File: config.mk
export PLATFORM = asap7
export DESIGN_NAME = axis_iic_cmd_packer
export DESIGN_NICKNAME = d
export VERILOG_FILES = /design/src/rtl/axis_iic_cmd_packer.sv
export SDC_FILE = /design/constraint.sdc
export NUM_CORES = 1
export LEC_CHECK = 0
export BUFFER_PORTS_ARGS = -buffer_cell BUFx2_ASAP7_75t_R
export CORE_ASPECT_RATIO = 0.9
export CORE_MARGIN = 3
export CORE_UTILIZATION = 37
export CORNER = WC
export DETAILED_ROUTE_END_ITERATION = 8
export SLEW_MARGIN = 20
export SYNTH_ARGS = -nofsm -noshare
export SYNTH_HDL_FRONTEND = slang
export SYNTH_SLANG_ARGS = --single-unit
File: constraint.sdc
# times in ps, capacitances in fF
create_clock -name clk -period 540 [get_ports clk]
set_clock_uncertainty 20 [all_clocks]
set_input_delay 54 -clock clk [delete_from_list [all_inputs] [get_ports clk]]
set_output_delay 54 -clock clk [all_outputs]
set_load 1 [all_outputs]
File: src/rtl/axis_iic_cmd_packer.sv
// Packs byte-wide I2C command packets into N_BYTES-wide AXI-Stream beats.
// The header byte rides in tuser; payload lanes are marked contiguously in tkeep.
module axis_iic_cmd_packer #(
    parameter int N_BYTES = 32
) (
    input  logic                 clk,
    input  logic                 resetn,
    input  logic [7:0]           s_axis_tdata,
    input  logic                 s_axis_tvalid,
    output logic                 s_axis_tready,
    input  logic                 s_axis_tlast,
    output logic [N_BYTES*8-1:0] m_axis_tdata,
    output logic [N_BYTES-1:0]   m_axis_tkeep,
    output logic [7:0]           m_axis_tuser,
    output logic                 m_axis_tvalid,
    input  logic                 m_axis_tready,
    output logic                 m_axis_tlast,
    output logic                 err_fmt
);

    localparam int CW = (N_BYTES > 1) ? $clog2(N_BYTES) : 1;

    typedef enum logic [2:0] {
        HDR_ST,
        WR_ST,
        RDLEN_ST,
        OUT_ST,
        DROP_ST
    } state_t;

    state_t        state;
    logic [CW-1:0] cnt;
    logic          s_acc;
    logic          len_ok;

    assign s_acc  = s_axis_tvalid & s_axis_tready;
    assign len_ok = (s_axis_tdata != 8'd0) && (32'(s_axis_tdata) <= 32'(N_BYTES));

    always_ff @(posedge clk or negedge resetn) begin
        if (!resetn) begin
            state         <= HDR_ST;
            cnt           <= '0;
            m_axis_tdata  <= '0;
            m_axis_tkeep  <= '0;
            m_axis_tuser  <= '0;
            m_axis_tvalid <= 1'b0;
            m_axis_tlast  <= 1'b0;
            s_axis_tready <= 1'b0;
            err_fmt       <= 1'b0;
        end else begin
            err_fmt <= 1'b0;
            case (state)
                HDR_ST: begin
                    s_axis_tready <= 1'b1;
                    if (s_acc) begin
                        m_axis_tuser <= s_axis_tdata;
                        if (s_axis_tlast) begin
                            if (s_axis_tdata[0]) begin
                                err_fmt <= 1'b1;
                            end else begin
                                // address probe: empty beat carrying only the header
                                m_axis_tkeep  <= '0;
                                m_axis_tlast  <= 1'b1;
                                m_axis_tvalid <= 1'b1;
                                s_axis_tready <= 1'b0;
                                state         <= OUT_ST;
                            end
                        end else begin
                            state <= s_axis_tdata[0] ? RDLEN_ST : WR_ST;
                        end
                    end
                end
                WR_ST: begin
                    s_axis_tready <= 1'b1;
                    if (s_acc) begin
                        for (int i = 0; i < N_BYTES; i++) begin
                            if (cnt == CW'(i)) begin
                                m_axis_tdata[8*i +: 8] <= s_axis_tdata;
                                m_axis_tkeep[i]        <= 1'b1;
                            end
                        end
                        cnt <= cnt + 1'b1;
                        if (s_axis_tlast || (cnt == CW'(N_BYTES - 1))) begin
                            m_axis_tlast  <= s_axis_tlast;
                            m_axis_tvalid <= 1'b1;
                            s_axis_tready <= 1'b0;
                            state         <= OUT_ST;
                        end
                    end
                end
                RDLEN_ST: begin
                    s_axis_tready <= 1'b1;
                    if (s_acc) begin
                        if (!s_axis_tlast) begin
                            err_fmt <= 1'b1;
                            state   <= DROP_ST;
                        end else if (len_ok) begin
                            m_axis_tdata  <= {{(N_BYTES*8-8){1'b0}}, s_axis_tdata};
                            m_axis_tkeep  <= N_BYTES'(1);
                            m_axis_tlast  <= 1'b1;
                            m_axis_tvalid <= 1'b1;
                            s_axis_tready <= 1'b0;
                            state         <= OUT_ST;
                        end else begin
                            err_fmt <= 1'b1;
                            state   <= HDR_ST;
                        end
                    end
                end
                OUT_ST: begin
                    if (m_axis_tready) begin
                        m_axis_tvalid <= 1'b0;
                        m_axis_tdata  <= '0;
                        m_axis_tkeep  <= '0;
                        m_axis_tlast  <= 1'b0;
                        cnt           <= '0;
                        s_axis_tready <= 1'b1;
                        // tuser is kept so a continuation beat reuses the same header
                        state         <= m_axis_tlast ? HDR_ST : WR_ST;
                    end
                end
                DROP_ST: begin
                    s_axis_tready <= 1'b1;
                    if (s_acc && s_axis_tlast) begin
                        state <= HDR_ST;
                    end
                end
                default: begin
                    s_axis_tready <= 1'b1;
                    state         <= HDR_ST;
                end
            endcase
        end
    end

endmodule

; ---- Word level (Yosys, flattened, before mapping)
; Cells that the tools add are included.
[classes]
reduce_logical = 77
order_cmp = 1
n_bitwise = 1
n_eq_ne = 78
mux = 122
add_sub_neg = 1
[op_table]
columns = operator, n
row1 = $mux W256, 5
row2 = $pmux W256 S3, 1
row3 = $reduce_and A10 Y1, 33
row4 = $mux W32, 8
row5 = $mux W8, 32
row6 = $reduce_and A7 Y1, 33
row7 = $pmux W32 S4, 1
row8 = $ne A2 B2 Y1 const B, 42
row9 = $eq A5 B5 Y1 const B, 16
row10 = $mux W1, 56
row11 = $eq A5 B4 Y1 const B, 8
row12 = $mux W3, 9
row13 = $eq A5 B3 Y1 const B, 4
row14 = $pmux W3 S5, 1
row15 = $pmux W1 S4, 3
row16 = $eq A5 B2 Y1 const B, 2
row17 = $mux W5, 2
row18 = $pmux W5 S2, 1
row19 = $le A8 B6 Y1 const B, 1
row20 = $reduce_bool A8 Y1, 1
row21 = $eq A3 B2 Y1 const B, 2
row22 = $add A5 B1 Y5 const B, 1
row23 = $eq A5 B1 Y1 const B, 1
row24 = $logic_not A5 Y1, 1
row25 = other kinds (14), 16
[totals]
out_inout_bits = 300
reg_bits = 308
input_bits = 13
elab_cells = 351

; ---- Logic depth before layout (Yosys ltp)
; Gate-level depths: netlist (run 1).
[depth]
word_depth = 6
depth_mapped = 9
depth_no_buf = 5

; ---- Least setup slack after synthesis (run 1)
; OpenSTA, ideal clock, no wires.
[synth_timing]
kind = reg-to-reg
from = reg state[1]
to = reg m_axis_tdata[100]
setup_time_ps = 40.1
stages_incl_launch_ff = 9
t_required_ps = 479.9
n_path_buf = 3
path_slack_ps = 47.7
arrival_ps = 432.2
path_cell_list = DFFASRHQNx1 BUFx3 NOR2x1 AO31x2 NAND2x1 BUFx2 BUFx2 OR4x1 OAI21x1
[synth_between]
elab_chain_len = 3
word_cells_on_any_way = 12
[synth_lines]
columns = element, line
row1 = from (decl), 31  ; state_t state;
row2 = from (signal assigned), 69  ; state <= s_axis_tdata[0] ? RDLEN_ST : WR_ST;
row3 = from (signal assigned), 119  ; state <= m_axis_tlast ? HDR_ST : WR_ST;
row4 = $eq A3 B1 Y1 / $eq A3 B2 Y1 (equally long branches), 52  ; case (state)
row5 = $ne A2 B2 Y1 (no source line) / $reduce_bool A3 Y1 (equally long branches), -
row6 = $reduce_and A7 Y1 (no source line), -
row7 = "to (signal, indexed assignment)", 78  ; m_axis_tdata[8*i +: 8] <= s_axis_tdata;
row8 = to (signal assigned), 98  ; m_axis_tdata <= {{(N_BYTES*8-8){1'b0}}, s_axis_tdata};
row9 = to (decl), 12  ; output logic [N_BYTES*8-1:0] m_axis_tdata,
; Parallel ways exist; a longest one is shown, timed or not.
; A chain may end at the register's enable or synchronous reset.

; ---- Worst setup path after layout (run 1)
[layout_timing]
from = reg cnt[2]
to = reg m_axis_tdata[78]
[layout_between]
elab_chain_len = 3
[layout_lines]
columns = element, line
row1 = from (decl), 32  ; logic [CW-1:0] cnt;
row2 = from (signal assigned), 82  ; cnt <= cnt + 1'b1;
row3 = $eq A5 B4 Y1, 77  ; if (cnt == CW'(i)) begin
row4 = $ne A2 B2 Y1 (no source line), -
row5 = $reduce_and A7 Y1 (no source line), -
; No other way between the ends.

==> results of run 1 <==
==> worst min path at each step <==
stage,startpoint,endpoint,slack [ps],depth (start not counted)
global placement,resetn,m_axis_tdata[29]$_DFFE_PN0P_,61,1
detailed placement,m_axis_tdata[165]$_DFFE_PN0P_,m_axis_tdata[165]$_DFFE_PN0P_,62,1
CTS,s_axis_tdata[1],m_axis_tuser[1]$_DFFE_PN0P_,0.8,3
finish,s_axis_tdata[1],m_axis_tuser[1]$_DFFE_PN0P_,6,3
floorplan,resetn,cnt[0]$_DFFE_PN0P_,6,0
global route,s_axis_tdata[1],m_axis_tuser[1]$_DFFE_PN0P_,2,3
==> power groups by stage <==
| stage | sequential (mW) | combinational (mW) | clock [mW] |
|---|---|---|---|
| after floorplan | 0.953 | 1.32 | 0 |
| after global placement | 0.981 | 1.85 | 0 |
| after detailed placement | 0.983 | 1.86 | 0 |
| after CTS | 0.975 | 1.88 | 0.447 |
| after global routing | 0.987 | 2.02 | 0.463 |
| final | 0.974 | 1.91 | 0.442 |
==> cell type report <==
class	instances	area share
clock inverter	6	0.003487
tie	308	0.04738
timing repair buffer	455	0.1300
tap	216	0.02215
inverter	312	0.04805
clock buffer	30	0.02795
sequential	308	0.4107
multi-input combinational	800	0.3103
==> timing repair <==
item	4_1_cts	5_1_grt
endpoints found under the hold margin	81	0
pin swaps	1	7
setup buffers	0	3
setup endpoints to repair	47	196
hold buffers	11	0
==> synth_stat cells, types with 12 or more instances <==
master         n  area (um^2)
OA21x2        16        1.633
AO21x1       104        9.098
AOI21x1       31        3.616
BUFx2        138        10.06
AND4x1        12        1.225
NAND2x1       22        1.925
OAI21x1      178        20.76
AND5x1        84        9.798
DFFASRHQNx1  308        116.8
OR4x1        203        20.72
BUFx3         21        1.837
AND2x2        12        1.050
AND3x1        15        1.312
AO32x1        22        2.566
INVx1        311        13.60
NOR3x1        23        3.689
OR3x1         30        2.624
==> state kept, by name, indices dropped and copies added, names as in the netlist <==
name and count:
m_axis_tuser 8, m_axis_tdata 256, s_axis_tready 1, cnt 5
m_axis_tkeep 32, m_axis_tlast 1, state 3, err_fmt 1
m_axis_tvalid 1
==> cell families after synthesis <==
logic type / after synthesis / synth area share
other: 1 / 0.0001910
adder cells (fa/ha/maj): 1 / 0.0005730
AO/OA/AOI/OAI: 364 / 0.1731
buffers and inverters: 475 / 0.1145
XOR/XNOR: 1 / 0.0007640
AND/OR/NAND/NOR: 434 / 0.2010
flip-flops: 308 / 0.5098
==> metrics by stage <==
stage | worst slack (ps) | utilization | power (mW) | hold slack, ps
global route | -18.10 | 0.4675 | 3.467 | 2.314
finish | 4.872 | 0.4675 | 3.331 | 5.723
detailed placement | -12.31 | 0.4463 | 2.847 | 61.86
global placement | 0.1411 | 0.4463 | 2.828 | 61.35
CTS | -11.02 | 0.4634 | 3.302 | 0.8433
floorplan | 47.74 | - | 2.274 | 5.752
==> metal layers <==
layer / global-route usage / vias to the layer above / part of all wire
M7: 0 / - / 0
M6: 0 / 0 / 0
M5: 0.01691 / 0 / 0.037
M4: 0.04849 / 230 / 0.15
M3: 0.1696 / 1525 / 0.45
M2: 0.2072 / 10440 / 0.36
M1: - / 6416 / -
==> worst min-delay path: cells and delay by family <==
kind,cells,cell delay (ps)
buffers and inverters,2,72
AO/OA/AOI/OAI,1,45
==> results.py, run 1 <==
metrics = {
    "finish": {
        "multi_input_area_um2": 88.22,
        "area_delta_synth_final_pct": 24.15,
        "final_cell_mix": "380 x BUFx2, 311 x INVx1, 308 x DFFASRHQNx1, 308 x TIEHIx1, 199 x OR4x1",
        "finalNetCount": 2218,
        "nFillCells": 3218,
        "n_antenna_cell": 0,
        "finalNonFillerCells": 2435,
        "drive_gt1_frac": 0.2555,
        "fin_area_um2": 284.3,
        "final_common_cell": "BUFx2",
        "regArea_um2": 116.8,
    },
    "power": {
        "power_frac_comb": 0.575,
        "switching_share": 0.4377,
        "pwr-share-clk": 0.133,
        "p_leak_nw": 2749,
        "p_int_mw": 1.871,
        "ir_worst_vdd_v": 0.003585,
        "power.density_mw_per_mm2": 11720,
        "p_seq_frac": 0.292,
        "p_sw_mw": 1.458,
    },
    "sta": {
        "fmax_mhz": 1869,
        "drv_slew": 0,
        "rsz0062_at_grt": "yes",
        "hold_viol_final": 0,
        "period_minus_slack_ps": 535.1,
        "worst_pin_slew_ps": 240.0,
        "fin_crit_sh": 0.9910,
        "maxSlewHeadroom": 0.2500,
        "setup_viol": 0,
        "fin_tns_setup_ps": 0,
    },
    "cts": {
        "htree_levels": 1,
        "cts_sinks": 308,
        "cts_root_buffer": "BUFx8",
        "clk_latency_ps": 128,
        "path_clk_slew_ps": 23,
        "cts_tree": "built",
        "cts_buffer_depth": 3,
        "cts_buffers": 20,
    },
    "critical_path": {
        "path_depth": 6,
        "path_class": "reg2reg",
        "critPathMaxFanout": 11,
        "crit_path_start": "cnt[2]$_DFFE_PN0P_",
        "crit_slowest_cell": "DFFASRHQNx1",
        "critPathBufInv": 1,
        "cpPeakStageDelay_ps": 121,
        "critPathCapture": "m_axis_tdata[78]$_DFFE_PN0P_",
        "cp_top_family": "simple AND/OR/NAND/NOR gates",
        "startpoint_type": "flip-flop",
        "worstPathCellList": "BUFx3 -> NAND2x1 -> OR4x1 -> AO32x1 -> NOR3x1 -> OAI21x1",
        "worst_setup_path_end_kind": "flip-flop",
        "worstReg2RegEnd": "m_axis_tdata[78]$_DFFE_PN0P_",
        "reg2reg_from": "cnt[2]$_DFFE_PN0P_",
        "reg2reg_slack_ps": 5,
        "crit_required_ps": 606,
        "reg2reg_depth": 6,
        "arrival_ps": 601,
    },
    "route": {
        "wl_m4_um": 1116,
        "routed_wl_um": 7464,
        "num_vias": 18610,
        "wl_m2_um": 2705,
        "post-route-drc-count": 0,
        "first_iter_violations": 402,
        "wl_per_cell_um": 3.065,
        "vias_per_cell": 7.643,
        "ant_nets": 0,
        "dr.pass1.iters": 6,
        "wl_m3_um": 3363,
    },
    "logic_synthesis": {
        "syn_avg_cell_area_um2": 0.1446,
        "ys_seq_area_frac": 0.5098,
        "ys_types": 35,
        "synth_top_flop_cell": "DFFASRHQNx1",
        "synthesis.area_um2": 229.0,
        "ys_ff_latch": 308,
        "yosys_warnings": 1,
        "synthArstFlopShare": 1.000,
        "netlist_instances": 1584,
    },
    "placement": {
        "dpl_cell_area_um2": 271.4,
        "dp_cells": 2385,
        "io_buffer_count": 312,
        "place.gp.congestion": 0.5972,
        "place_hpwl_um": 5584,
    },
    "outcome": {
        "status": "complete, no violations",
    },
    "die": {
        "dieArea_um2": 953.9,
        "num_rows": 86,
        "fp.dieH_um": 29.60,
        "io_pins": 313,
        "fp.dieW_um": 32.22,
        "initial_utilization": 0.3766,
        "fp.coreArea_um2": 608.1,
    },
    "global_route": {
        "grt_pass1_vias": 16170,
        "globalRouteOverflowTotal": 0,
        "grtUsageTotal": 0.09023,
        "grt_pass1_wl_um": 10660,
        "grt_start_max_net_pins": 73,
    },
    "hold_path": {
        "min_path_type": "in2reg",
    },
    "run": {
        "cap_violations": 0,
    },
}
No activity file was read; power rests on OpenSTA's default activity.
==> inputs of run 2 (changes only) <==
- BUFFER_PORTS_ARGS: -buffer_cell BUFx2_ASAP7_75t_R -> -buffer_cell BUFx3_ASAP7_75t_R
==> run 2 against run 1 <==
Against the previous run: critical path depth down 1; hold slack better by 3.9 ps; non-clock buffer count down 14; clock-buffer cell count down 1; power up 2.3%; critical endpoint is now m_axis_tdata[70]$_DFFE_PN0P_; largest power group unchanged; combinational power up 4%; wire length up 0.27%.
==> results.py, run 2 (synthesized netlist as in run 1, its figures left out) <==
metrics = {
    "finish": {
        "drive_gt1_frac": 0.2535,
        "area_delta_synth_final_pct": 25.84,
        "finish.utilization": 0.4739,
        "largest_reg_flops": 256,
        "n_antenna_cell": 0,
        "final_common_cell": "BUFx3",
        "fin_area_um2": 288.2,
        "top_regs": "m_axis_tdata (256), m_axis_tkeep (32), m_axis_tuser (8)",
        "nFillCells": 3169,
        "final_cell_mix": "333 x BUFx3, 309 x INVx1, 308 x DFFASRHQNx1, 308 x TIEHIx1, 198 x OR4x1",
        "largest_register": "m_axis_tdata",
        "finalNetCount": 2204,
    },
    "sta": {
        "period_minus_slack_ps": 536.0,
        "fmax_mhz": 1866,
        "hold_viol_final": 0,
        "maxSlewHeadroom": 0.2974,
        "drv_slew": 0,
        "worst_pin_slew_ps": 224.8,
        "fin_tns_setup_ps": 0,
        "setup_viol": 0,
        "rsz0062_at_grt": "yes",
        "fin_crit_sh": 0.9925,
    },
    "die": {
        "initial_utilization": 0.3766,
        "fp.dieW_um": 32.22,
        "io_pins": 313,
        "fp.coreArea_um2": 608.1,
        "dieArea_um2": 953.9,
        "fp.dieH_um": 29.60,
        "num_rows": 86,
    },
    "global_route": {
        "grtUsageTotal": 0.08999,
        "m3_usage": 0.1703,
        "m2_usage": 0.2119,
        "globalRouteOverflowTotal": 0,
        "use_m4": 0.04146,
        "top_usage_layer": "M2",
        "grt_start_max_net_pins": 67,
        "grt_pass1_vias": 16200,
        "grt_pass1_wl_um": 10670,
    },
    "route": {
        "num_vias": 18810,
        "wl_m4_um": 1077,
        "ant_nets": 0,
        "first_iter_violations": 394,
        "post-route-drc-count": 0,
        "wl_m2_um": 2712,
        "wl_m3_um": 3408,
        "routed_wl_um": 7484,
        "dr.pass1.iters": 4,
        "wl_per_cell_um": 3.091,
        "vias_per_cell": 7.767,
    },
    "hold_path": {
        "min_path_type": "in2reg",
    },
    "power": {
        "p_leak_nw": 2943,
        "finalPower_mw": 3.408,
        "power.density_mw_per_mm2": 11830,
        "ir_worst_vdd_v": 0.004651,
    },
    "critical_path": {
        "cpPeakStageDelay_ps": 128,
        "worst_setup_path_end_kind": "flip-flop",
        "crit_slowest_cell": "AO32x1",
        "startpoint_type": "flip-flop",
        "worstPathCellList": "INVx2 -> AND2x2 -> AO32x1 -> NOR3x2 -> OAI21x1",
        "critPathMaxFanout": 25,
        "crit_required_ps": 609,
        "arrival_ps": 605,
        "reg2reg_slack_ps": 4,
        "path_class": "reg2reg",
    },
    "placement": {
        "place_hpwl_um": 5560,
        "place.gp.congestion": 0.5930,
        "io_buffer_count": 312,
        "dpl_cell_area_um2": 274.0,
    },
    "cts": {
        "clk_latency_ps": 132,
        "path_clk_slew_ps": 22,
        "cts_sinks": 308,
        "cts_buffer_depth": 3,
        "htree_levels": 1,
        "cts_buffers": 20,
        "cts_root_buffer": "BUFx8",
        "cts_tree": "built",
    },
    "run": {
        "cap_violations": 0,
    },
    "outcome": {
        "status": "complete, no violations",
    },
}
[run 2: final timing paths]
check	start	to	depth (start not counted)
max in group asynchronous	resetn	m_axis_tdata[174]$_DFFE_PN0P_	5
max reg2reg	state[0]$_DFFE_PN0P_	m_axis_tdata[70]$_DFFE_PN0P_	5
min in group asynchronous	resetn	m_axis_tdata[16]$_DFFE_PN0P_	5
min	m_axis_tready	s_axis_tready$_DFFE_PN0P_	4
min reg2reg	m_axis_tdata[114]$_DFFE_PN0P_	m_axis_tdata[114]$_DFFE_PN0P_	1
max	state[0]$_DFFE_PN0P_	m_axis_tdata[70]$_DFFE_PN0P_	5
[run 2: through the flow]
| stage | instances | setup slack [ps] | hold WS [ps] |
|---|---|---|---|
| after floorplan | 1891 | 47.74 | 5.752 |
| after global placement | 2359 | -8.138 | 43.54 |
| after detailed placement | 2359 | -11.44 | 44.30 |
| after CTS | 2412 | -19.06 | 0.4263 |
| after global routing | 2421 | -9.307 | 1.698 |
| final | 2421 | 4.034 | 9.654 |
[run 2: cell type report]
class | count | area, um^2 | area share
Sequential cell | 308 | 116.8 | 0.4052
Tie cell | 308 | 13.47 | 0.04675
Tap cell | 216 | 6.299 | 0.02186
Inverter | 312 | 13.69 | 0.04751
Timing Repair Buffer | 441 | 40.78 | 0.1415
Clock inverter | 7 | 0.8019 | 0.002783
Clock buffer | 29 | 7.873 | 0.02732
Multi-Input combinational cell | 800 | 88.50 | 0.3071
[run 2: repair_timing]
action | CTS | global route
pin swaps | 0 | 9
setup buffers | 1 | 7
endpoints found under the setup margin | 97 | 213
endpoints found under the hold margin | 129 | 1
hold buffers | 16 | 1
cloned | 0 | 1
[run 2: critical path: cells and delay by family, from the launching register on]
family	cells	cell delay [ps]
flip-flops	1	126
buffers and inverters	1	23
AND/OR/NAND/NOR	2	160
AO/OA/AOI/OAI	2	158
[run 2: power breakdown]
part | switching, mW | total [mW] | internal, mW
sequential | 0.150 | 0.978 | 0.827
clock | 0.197 | 0.442 | 0.244
combinational | 1.12 | 1.99 | 0.868
[run 2: routing by layer]
metal / share of wire / vias to the layer above
M1: - / 6386
M2: 0.36 / 10530
M3: 0.46 / 1636
M4: 0.14 / 253
M5: 0.038 / 0
M6: 0 / 0
M7: 0 / -
